## src/rtl/cpu_fetch_sequencer.sv

```systemverilog
// Fetch/execute/settle/next-PC sequencer for the 16-bit CPU datapath.
// Owns the PC and instruction register, strobes the datapath once per instruction.
module cpu_fetch_sequencer #(
  parameter int PC_WIDTH     = 4,
  parameter int DELAY_CYCLES = 4,
  parameter int CNT_WIDTH    = 16
) (
  input  logic                 clk,
  input  logic                 sys_rst,
  input  logic                 run,
  input  logic                 step,
  input  logic [31:0]          inst_data,
  input  logic [3:0]           flags,
  output logic [PC_WIDTH-1:0]  pc,
  output logic [31:0]          inst_reg,
  output logic                 exec_en,
  output logic                 busy,
  output logic                 halted,
  output logic [CNT_WIDTH-1:0] retired
);

  typedef enum logic [2:0] {
    S_IDLE   = 3'd0,
    S_FETCH  = 3'd1,
    S_EXEC   = 3'd2,
    S_SETTLE = 3'd3,
    S_NEXT   = 3'd4,
    S_HALT   = 3'd5
  } state_t;

  localparam logic [4:0] OP_HALT = 5'b11011;
  localparam int CW = (DELAY_CYCLES > 1) ? $clog2(DELAY_CYCLES) : 1;
  localparam logic [CW-1:0] LAST_CNT = (DELAY_CYCLES > 0) ? CW'(DELAY_CYCLES - 1) : '0;

  state_t        state, state_nxt;
  logic [CW-1:0] settle_cnt;
  logic          single_step;
  logic [4:0]    opcode;
  logic          taken;
  logic          last_settle;

  assign opcode      = inst_reg[31:27];
  assign last_settle = (settle_cnt == LAST_CNT);
  assign exec_en     = (state == S_EXEC);
  assign halted      = (state == S_HALT);
  assign busy        = (state != S_IDLE) && (state != S_HALT);

  // flags = {sign, zero, overflow, carry}
  always_comb begin
    // NOTE: every always_comb output gets a default first so no path can infer a latch.
    taken = 1'b0;
    case (opcode)
      5'b10010: taken = 1'b1;
      5'b10011: taken = flags[0];
      5'b10100: taken = ~flags[0];
      5'b10101: taken = flags[3];
      5'b10110: taken = ~flags[3];
      5'b10111: taken = flags[2];
      5'b11000: taken = ~flags[2];
      5'b11001: taken = flags[1];
      5'b11010: taken = ~flags[1];
      default:  taken = 1'b0;
    endcase
  end

  always_comb begin
    state_nxt = state;
    case (state)
      S_IDLE:   if (run || step) state_nxt = S_FETCH;
      S_FETCH:  state_nxt = S_EXEC;
      S_EXEC:   state_nxt = (DELAY_CYCLES == 0) ? S_NEXT : S_SETTLE;
      S_SETTLE: if (last_settle) state_nxt = S_NEXT;
      S_NEXT: begin
        if (opcode == OP_HALT)         state_nxt = S_HALT;
        else if (run && !single_step)  state_nxt = S_FETCH;
        else                           state_nxt = S_IDLE;
      end
      S_HALT:   state_nxt = S_HALT;
      default:  state_nxt = S_IDLE;
    endcase
  end

  // NOTE: sequential state uses non-blocking assignments so every register samples pre-edge values.
  always_ff @(posedge clk) begin
    if (sys_rst) state <= S_IDLE;
    else         state <= state_nxt;
  end

  always_ff @(posedge clk) begin
    if (sys_rst) begin
      pc          <= '0;
      inst_reg    <= '0;
      settle_cnt  <= '0;
      single_step <= 1'b0;
      retired     <= '0;
    end else begin
      case (state)
        // run wins over step when both are present in IDLE
        S_IDLE:   if (run || step) single_step <= ~run;
        S_FETCH:  inst_reg <= inst_data;
        S_SETTLE: settle_cnt <= last_settle ? '0 : settle_cnt + CW'(1);
        S_NEXT: begin
          if (retired != '1) retired <= retired + CNT_WIDTH'(1);
          if (opcode != OP_HALT)
            pc <= taken ? inst_reg[PC_WIDTH-1:0] : pc + PC_WIDTH'(1);
        end
        default: ;
      endcase
    end
  end

endmodule
```

## config.mk

```make
export PLATFORM = ihp-sg13g2
export DESIGN_NAME = cpu_fetch_sequencer
export DESIGN_NICKNAME = d
export VERILOG_FILES = /design/src/rtl/cpu_fetch_sequencer.sv
export SDC_FILE = /design/constraint.sdc
export NUM_CORES = 1
export LEC_CHECK = 0
export BUFFER_PORTS_ARGS = -buffer_cell sg13g2_buf_4
export CAP_MARGIN = 40
export CORE_ASPECT_RATIO = 0.7
export CORE_MARGIN = 22
export CORE_UTILIZATION = 45
export CTS_CLUSTER_DIAMETER = 30
export DETAILED_ROUTE_END_ITERATION = 6
export PLACE_DENSITY = 0.75
export SYNTH_ARGS = -nofsm -noshare
export SYNTH_HDL_FRONTEND = slang
export SYNTH_SLANG_ARGS = --single-unit
```

## constraint.sdc

```tcl
create_clock -name clk -period 1.6 [get_ports clk]
set_input_delay 0.08 -clock clk [delete_from_list [all_inputs] [get_ports clk]]
set_output_delay 0.08 -clock clk [all_outputs]
set_load 0.02 [all_outputs]
```

==> results_tabular.tex, run 1 <==
\begin{tabular}{lr}
\hline
Metric & Value \\
\hline
\multicolumn{2}{l}{\textbf{Floorplan}} \\
Number of rows created at floorplan & 23 \\
Die Height & 135 µm \\
Floorplan die width & 174 µm \\
Count of pins on the block boundary & 95 \\
Initial core utilization & 47.3\% \\
Area of the die & 23600 µm² \\
Core Box Area & 11300 µm² \\
Num tapcells & 0 \\
\multicolumn{2}{l}{\textbf{Worst hold path}} \\
Number of stages on the worst hold path & 5 \\
Startpoint of the most critical hold path & run \\
Min-Delay Endpoint & state[0]\$\_SDFFE\_PP0P\_ \\
Path class of the lowest-slack min-delay path & in -> reg \\
\multicolumn{2}{l}{\textbf{Critical path}} \\
Critical path type & reg -> reg \\
Worst reg-to-reg path cell count & 6 \\
FF-to-FF End & retired[6]\$\_SDFFE\_PP0P\_ \\
Critical Path RT & 1.80 ns \\
Largest fanout on the critical path & 8 \\
Data arrival time of the critical path & 1.60 ns \\
Startpoint Class & register \\
Launch instance of the worst register-to-register path & retired[5]\$\_SDFFE\_PP0P\_ \\
Type of element capturing the critical path & register \\
R2r setup slk & 0.21 ns \\
\multicolumn{2}{l}{\textbf{Yosys}} \\
Yosys warnings & 1 \\
Sequential cell area fraction in the yosys report & 53.1\% \\
Post-synthesis simple-gate area fraction & 29.4\% \\
Compound-gate portion of the synthesized area & 11.4\% \\
Area share of the largest cell type after synthesis & 53.1\% \\
Multiplexer share of the synthesized area & 0.339\% \\
Number of distinct library cells after synthesis & 31 \\
Largest area contributor in the netlist & sg13g2\_dfrbpq\_1 \\
Gate Count Post-Synth & 341 \\
Share of the synthesized netlist area taken by xor and xnor gates & 1.90\% \\
Main area contributors after synthesis & sg13g2\_dfrbpq\_1 53\%, sg13g2\_nand2\_1 11\%, sg13g2\_a21oi\_1 7.3\%, sg13g2\_nand4\_1 3.7\%, sg13g2\_nor2\_1 3.0\% \\
Mean instance size in the synthesized netlist & 15.7 µm² \\
Number of synthesized register bits & 58 \\
Mapped Area & 5350 µm² \\
Main combinational cell family by area after synthesis & simple AND/OR/NAND/NOR gates \\
\multicolumn{2}{l}{\textbf{Placed design}} \\
RePlAce Congestion & 0.563 \\
HPWL after DPL & 10300 µm \\
Count of buffers from port buffering & 94 \\
Worst slack, placed & 0.225 ns \\
\multicolumn{2}{l}{\textbf{Cells and area}} \\
Post-Route Utilization & 72.2\% \\
Layout cell share with drive strength beyond 1 & 21.8\% \\
Post-synthesis to final-layout area growth & 52.5\% \\
Most common cell after layout, fill and taps aside & sg13g2\_buf\_4 \\
Ant diodes & 0 \\
Most used cells in the layout excluding fill and tap cells & 95 x sg13g2\_buf\_4, 78 x sg13g2\_nand2\_1, 58 x sg13g2\_dfrbpq\_1, 58 x sg13g2\_tiehi, 43 x sg13g2\_a21oi\_1 \\
Final nets & 592 \\
Flip-flop count of the largest register, all copies and words added & 32 \\
\multicolumn{2}{l}{\textbf{STA}} \\
Transition time at the pin with the least slew margin & 0.377 ns \\
Slew HR & 85.0\% \\
Number of setup violations in the final report & 0 \\
Setup repair after global routing missed its margin & false \\
Post-route clock period utilization & 86.9\% \\
Pins over their fanout limit & 1 \\
Post-Route Skew & 0.00447 ns \\
Timing-limited maximum frequency & 0.719 GHz \\
Worst-case hold slack & 0.0620 ns \\
Final hold viol count & 0 \\
Final count of pins violating max slew & 0 \\
Worst Setup Slack, final & 0.209 ns \\
Final Critical Period & 1.39 ns \\
Total negative slack for setup checks & 0 ns \\
\multicolumn{2}{l}{\textbf{Route}} \\
Detailed Routing Iterations Pass 1 & 4 \\
DR vias/cell & 5.39 \\
Initial DRC count & 118 \\
Vias after detailed routing & 2999 \\
Wirelength per Cell & 23.7 µm \\
Post-detailed-routing wire length & 13200 µm \\
Post-route DRC violation count & 0 \\
Post-route antenna net violation count & 0 \\
\multicolumn{2}{l}{\textbf{Run status}} \\
Result of the run & complete, but fails checks \\
Violations in the final reports & max-fanout violations \\
\multicolumn{2}{l}{\textbf{Clocking}} \\
\# resized after CTS & 0 \\
Number of buffers inserted for hold repair after clock tree synthesis & 35 \\
Number of levels in the clock H-tree & 4 \\
Clock tree from TritonCTS & done \\
Number of buffers created by CTS & 17 \\
Buffer cell driving the clock tree root & sg13g2\_buf\_4 \\
Number of clock sinks & 58 \\
Post-CTS repair timing setup buffer count & 0 \\
Maximum count of clock buffers along a single path & 2 \\
Clock edge transition at the registers on the reported setup and hold paths & 0.03 ns \\
Clk Latency, worst-skew pair & 0.33 ns \\
\multicolumn{2}{l}{\textbf{Power}} \\
Reported leakage power & 0.257 µW \\
Largest vdd supply drop & 9.38 mV \\
Ratio of total power to cell area & 449 nW/µm² \\
\multicolumn{2}{l}{\textbf{Flow run}} \\
Maxcap violations & 0 \\
\multicolumn{2}{l}{\textbf{GRT}} \\
Number of antenna violations at the first check in global routing & 0 \\
Vias in the first global route & 3143 \\
Wire length of the first global-routing pass & 21200 µm \\
Total global routing overflow & 0 \\
All-layer global routing usage & 7.96\% \\
Pin count of the biggest net entering global routing & 17 \\
\hline
\end{tabular}
power breakdown:
group          internal [µW]  switching (µW)
logic                    200             191
clock network            763             433
registers               2050            36.2
per-stage QoR:
| stage | std cells | instance area, µm² | total power (µW) |
|---|---|---|---|
| final | 556 | 8160 | 3670 |
| after global routing | 556 | 8160 | 3800 |
| after floorplan | 398 | 5770 | 2250 |
| after global placement | 498 | 7170 | 2420 |
| after CTS | 556 | 8160 | 3690 |
| after detailed placement | 498 | 7170 | 2430 |
cells by family (layout without fill, tap and decap cells):
kind of cell | count (synthesis) | in the layout
compound gates | 64 | 64
xor+xnor | 7 | 7
buf+inv | 30 | 188
flops | 58 | 58
mux | 1 | 1
other cells | 1 | 58
simple gates | 180 | 180
synth_stat cells:
| master | n |
|---|---|
| sg13g2_xor2_1 | 3 |
| sg13g2_nor3_1 | 10 |
| sg13g2_o21ai_1 | 14 |
| sg13g2_a21oi_2 | 3 |
| sg13g2_mux2_1 | 1 |
| sg13g2_nand2_1 | 78 |
| sg13g2_and2_1 | 5 |
| sg13g2_nand3b_1 | 1 |
| sg13g2_buf_1 | 15 |
| sg13g2_and3_1 | 3 |
| sg13g2_or3_2 | 3 |
| sg13g2_nand2b_1 | 3 |
| sg13g2_nor2b_1 | 11 |
| sg13g2_xnor2_1 | 4 |
| sg13g2_dfrbpq_1 | 58 |
| sg13g2_nand4_1 | 18 |
| sg13g2_a221oi_1 | 1 |
| sg13g2_nand3_1 | 9 |
| sg13g2_tiehi | 1 |
| sg13g2_or2_1 | 3 |
| sg13g2_nor3_2 | 3 |
| sg13g2_a22oi_1 | 1 |
| sg13g2_and4_1 | 2 |
| sg13g2_inv_1 | 14 |
| sg13g2_nor4_1 | 6 |
| sg13g2_nor2_1 | 22 |
| sg13g2_a21o_1 | 2 |
| sg13g2_a21oi_1 | 43 |
| sg13g2_or3_1 | 2 |
| sg13g2_and4_2 | 1 |
| sg13g2_buf_4 | 1 |
per-layer routing:
| layer | GRT usage (%) | vias up | wire [µm] |
|---|---|---|---|
| Metal1 | - | 1584 | - |
| Metal2 | 20.9 | 1353 | 7200 |
| Metal3 | 12.0 | 62 | 5660 |
| Metal4 | 0.159 | 0 | 335 |
| Metal5 | 0 | - | 0 |
worst max path at each step:
stage / start / to / slack, ns / depth (start not counted)
2_1_floorplan: retired[5]$_SDFFE_PP0P_ / retired[5]$_SDFFE_PP0P_ / 0.41 / 6
3_3_place_gp: retired[5]$_SDFFE_PP0P_ / retired[6]$_SDFFE_PP0P_ / 0.31 / 6
3_5_place_dp: retired[5]$_SDFFE_PP0P_ / retired[6]$_SDFFE_PP0P_ / 0.23 / 6
4_1_cts: retired[5]$_SDFFE_PP0P_ / retired[6]$_SDFFE_PP0P_ / 0.22 / 6
5_1_grt: retired[5]$_SDFFE_PP0P_ / retired[6]$_SDFFE_PP0P_ / 0.11 / 6
6_report: retired[5]$_SDFFE_PP0P_ / retired[6]$_SDFFE_PP0P_ / 0.21 / 6
final cells by class:
| class | count | area (µm²) |
|---|---|---|
| fillers | 541 | 3150 |
| inverters | 14 | 76.2 |
| flip-flops and latches | 58 | 2840 |
| repair buffers | 151 | 2100 |
| multi-input cells | 252 | 2300 |
| clock buffers | 17 | 392 |
| clock inverters | 6 | 32.7 |
| tie cells | 58 | 421 |
worst max-delay path, cell delays in order, from the launching register on:
cell,delay (ns)
sg13g2_dfrbpq_1,0.25
sg13g2_and4_2,0.23
sg13g2_nand4_1,0.21
sg13g2_o21ai_1,0.17
sg13g2_buf_1,0.21
sg13g2_or3_2,0.14
sg13g2_a21oi_2,0.05
Note: power is estimated with default switching activity, not from simulation.
==> inputs of run 2 (changes only) <==
--- a/config.mk
+++ b/config.mk
@@ -7,11 +7,12 @@
 export LEC_CHECK = 0
 export BUFFER_PORTS_ARGS = -buffer_cell sg13g2_buf_4
 export CAP_MARGIN = 40
-export CORE_ASPECT_RATIO = 0.7
+export CORE_ASPECT_RATIO = 0.9
 export CORE_MARGIN = 22
 export CORE_UTILIZATION = 45
 export CTS_CLUSTER_DIAMETER = 30
 export DETAILED_ROUTE_END_ITERATION = 6
+export GPL_TIMING_DRIVEN = 0
 export PLACE_DENSITY = 0.75
 export SYNTH_ARGS = -nofsm -noshare
 export SYNTH_HDL_FRONTEND = slang
==> run 2 against run 1 <==
Effect of this change: the run still ends with max-fanout violations unresolved; cell count grew 1.1%; register-to-register slack lost 0.05 ns; sequential power is essentially flat; critical path depth grew 1; first-iteration DRC count grew 32%.
==> results_tabular.tex, run 2 (synthesized netlist as in run 1, its figures left out) <==
\begin{tabular}{lr}
\hline
Metric & Value \\
\hline
\multicolumn{2}{l}{\textbf{Cells and area}} \\
Final instance area & 8200 µm² (was 8160 µm²) \\
Post-synthesis to final-layout area growth & 53.2\% (was 52.5\%) \\
Flip-flop count of the largest register, all copies and words added & 32 (unchanged) \\
Most common cell after layout, fill and taps aside & sg13g2\_buf\_4 (unchanged) \\
Layout cell share with drive strength beyond 1 & 21.5\% (was 21.8\%) \\
Final nets & 598 (was 592) \\
Most used cells in the layout excluding fill and tap cells & 95 x sg13g2\_buf\_4, 78 x sg13g2\_nand2\_1, 58 x sg13g2\_dfrbpq\_1, 58 x sg13g2\_tiehi, 43 x sg13g2\_a21oi\_1 (unchanged) \\
Ant diodes & 0 (unchanged) \\
\multicolumn{2}{l}{\textbf{GRT}} \\
Wire length of the first global-routing pass & 20700 µm (was 21200 µm) \\
Number of antenna violations at the first check in global routing & 0 (unchanged) \\
Vias in the first global route & 3117 (was 3143) \\
All-layer global routing usage & 7.98\% (was 7.96\%) \\
Total global routing overflow & 0 (unchanged) \\
Pin count of the biggest net entering global routing & 17 (unchanged) \\
\multicolumn{2}{l}{\textbf{Placed design}} \\
Placed cell area & 7220 µm² (was 7170 µm²) \\
HPWL after DPL & 9970 µm (was 10300 µm) \\
Worst slack, placed & 0.165 ns (was 0.225 ns) \\
Count of buffers from port buffering & 93 (was 94) \\
RePlAce Congestion & 0.537 (was 0.563) \\
\multicolumn{2}{l}{\textbf{Floorplan}} \\
Floorplan die width & 159 µm (was 174 µm) \\
Number of rows created at floorplan & 27 (was 23) \\
Num tapcells & 0 (unchanged) \\
Core Box Area & 11700 µm² (was 11300 µm²) \\
Count of pins on the block boundary & 95 (unchanged) \\
Die Height & 147 µm (was 135 µm) \\
Initial core utilization & 45.7\% (was 47.3\%) \\
Area of the die & 23400 µm² (was 23600 µm²) \\
\multicolumn{2}{l}{\textbf{Route}} \\
Wl on Metal2 & 7370 µm (was 7200 µm) \\
Initial DRC count & 156 (was 118) \\
Post-route antenna net violation count & 0 (unchanged) \\
Post-detailed-routing wire length & 13100 µm (was 13200 µm) \\
Routed Metal4 length & 668 µm (was 335 µm) \\
Post-route DRC violation count & 0 (unchanged) \\
Top layer in use & Metal4 (unchanged) \\
Metal3 WL & 5070 µm (was 5660 µm) \\
Wirelength per Cell & 23.3 µm (was 23.7 µm) \\
Vias after detailed routing & 3079 (was 2999) \\
Detailed Routing Iterations Pass 1 & 4 (unchanged) \\
DR vias/cell & 5.48 (was 5.39) \\
\multicolumn{2}{l}{\textbf{Clocking}} \\
Clk Latency, worst-skew pair & 0.33 ns (about the same) \\
Clock tree from TritonCTS & done (unchanged) \\
Number of buffers inserted for hold repair after clock tree synthesis & 34 (was 35) \\
\# resized after CTS & 0 (unchanged) \\
Number of clock sinks & 58 (unchanged) \\
Buffer cell driving the clock tree root & sg13g2\_buf\_4 (unchanged) \\
Number of levels in the clock H-tree & 4 (unchanged) \\
Clock edge transition at the registers on the reported setup and hold paths & 0.03 ns (about the same) \\
Maximum count of clock buffers along a single path & 2 (unchanged) \\
Number of buffers created by CTS & 17 (unchanged) \\
Post-CTS repair timing setup buffer count & 0 (unchanged) \\
\multicolumn{2}{l}{\textbf{Run status}} \\
Result of the run & complete, but fails checks (unchanged) \\
Violations in the final reports & max-fanout violations (unchanged) \\
\multicolumn{2}{l}{\textbf{Power}} \\
Switching power as a share of total power & 17.9\% (was 18.0\%) \\
Net Sw Power & 658 µW (was 660 µW) \\
Largest vdd supply drop & 4.46 mV (was 9.38 mV) \\
Ratio of total power to cell area & 447 nW/µm² (was 449 nW/µm²) \\
Sequential group share of total power & 56.7\% (was 56.8\%) \\
PnR Total Power & 3670 µW (about the same) \\
Clk network pwr share & 32.5\% (was 32.6\%) \\
Logic pwr share & 10.8\% (was 10.7\%) \\
Internal Power & 3010 µW (about the same) \\
Reported leakage power & 0.284 µW (was 0.257 µW) \\
\multicolumn{2}{l}{\textbf{STA}} \\
Final count of pins violating max slew & 0 (unchanged) \\
Setup repair after global routing missed its margin & false (unchanged) \\
Total negative slack for setup checks & 0 ns (unchanged) \\
Transition time at the pin with the least slew margin & 0.354 ns (was 0.377 ns) \\
Worst Setup Slack, final & 0.159 ns (was 0.209 ns) \\
Number of setup violations in the final report & 0 (unchanged) \\
Final hold viol count & 0 (unchanged) \\
Final Critical Period & 1.44 ns (was 1.39 ns) \\
Post-Route Skew & 0.00296 ns (was 0.00447 ns) \\
Pins over their fanout limit & 1 (unchanged) \\
Slew HR & 85.9\% (was 85.0\%) \\
Timing-limited maximum frequency & 0.694 GHz (was 0.719 GHz) \\
Post-route clock period utilization & 90.1\% (was 86.9\%) \\
\multicolumn{2}{l}{\textbf{Worst hold path}} \\
Path class of the lowest-slack min-delay path & in -> reg (unchanged) \\
Startpoint of the most critical hold path & run (unchanged) \\
Min-Delay Endpoint & state[0]\$\_SDFFE\_PP0P\_ (unchanged) \\
Number of stages on the worst hold path & 5 (unchanged) \\
\multicolumn{2}{l}{\textbf{Critical path}} \\
Critical Path RT & 1.80 ns (about the same) \\
Data arrival time of the critical path & 1.65 ns (was 1.60 ns) \\
Worst reg-to-reg path cell count & 7 (was 6) \\
Critical path type & reg -> reg (unchanged) \\
FF-to-FF End & retired[7]\$\_SDFFE\_PP0P\_ (was retired[6]\$\_SDFFE\_PP0P\_) \\
Startpoint Class & register (unchanged) \\
Launch instance of the worst register-to-register path & retired[5]\$\_SDFFE\_PP0P\_ (unchanged) \\
Type of element capturing the critical path & register (unchanged) \\
Largest fanout on the critical path & 8 (unchanged) \\
R2r setup slk & 0.16 ns (was 0.21 ns) \\
\multicolumn{2}{l}{\textbf{Flow run}} \\
Maxcap violations & 0 (unchanged) \\
\hline
\end{tabular}
==> run 2: changes by cell type in the layout (fill, tap and decap cells not counted), sizes merged <==
cell	change
dlygate4sd3	-1
buf	+7
==> run 2: worst max path at each step <==
| stage | start | to | slack, ns | cells past startpoint |
|---|---|---|---|---|
| floorplan | retired[5]$_SDFFE_PP0P_ | retired[5]$_SDFFE_PP0P_ | 0.41 | 6 |
| global placement | retired[5]$_SDFFE_PP0P_ | retired[5]$_SDFFE_PP0P_ | 0.36 | 6 |
| detailed placement | retired[5]$_SDFFE_PP0P_ | retired[5]$_SDFFE_PP0P_ | 0.17 | 7 |
| CTS | retired[5]$_SDFFE_PP0P_ | retired[7]$_SDFFE_PP0P_ | 0.15 | 7 |
| global route | retired[5]$_SDFFE_PP0P_ | retired[7]$_SDFFE_PP0P_ | 0.06 | 7 |
| finish | retired[5]$_SDFFE_PP0P_ | retired[7]$_SDFFE_PP0P_ | 0.16 | 7 |
==> run 2: metal layers <==
layer | global-route usage, % | vias up
Metal1 | - | 1603
Metal4 | 0 | 0
Metal5 | 0 | -
Metal2 | 22.9 | 1356
Metal3 | 10.7 | 120
==> run 2: power groups by stage <==
stage / combinational, µW / sequential (µW) / clock, µW
after global routing: 433 / 2080 / 1280
after CTS: 395 / 2080 / 1220
final: 394 / 2080 / 1190
after detailed placement: 337 / 2100 / 0
after global placement: 318 / 2100 / 0
after floorplan: 128 / 2120 / 0
==> run 2: metrics by stage <==
| step | utilization [%] | instances | hold slack, ns |
|---|---|---|---|
| after floorplan | - | 398 | 0.186 |
| after global placement | 60.8 | 491 | 0.250 |
| after detailed placement | 61.6 | 505 | 0.252 |
| after CTS | 70.0 | 562 | 0.0459 |
| after global routing | 70.0 | 562 | 0.0556 |
| final | 70.0 | 562 | 0.0640 |
==> run 2: area by class of cell <==
cell class	count	area, µm²
Sequential cell	58	2840
Multi-Input combinational cell	252	2300
Fill cell	551	3510
Timing Repair Buffer	141	2010
Tie cell	58	421
Inverter	14	76.2
Clock inverter	6	32.7
Buffer	16	123
Clock buffer	17	392
==> run 2: critical path, cell delays in order, from the launching register on <==
cell	delay, ns
sg13g2_dfrbpq_1	0.25
sg13g2_and4_2	0.24
sg13g2_nand4_1	0.21
sg13g2_o21ai_1	0.15
sg13g2_buf_4	0.12
sg13g2_buf_1	0.16
sg13g2_or3_2	0.14
sg13g2_a21oi_2	0.05
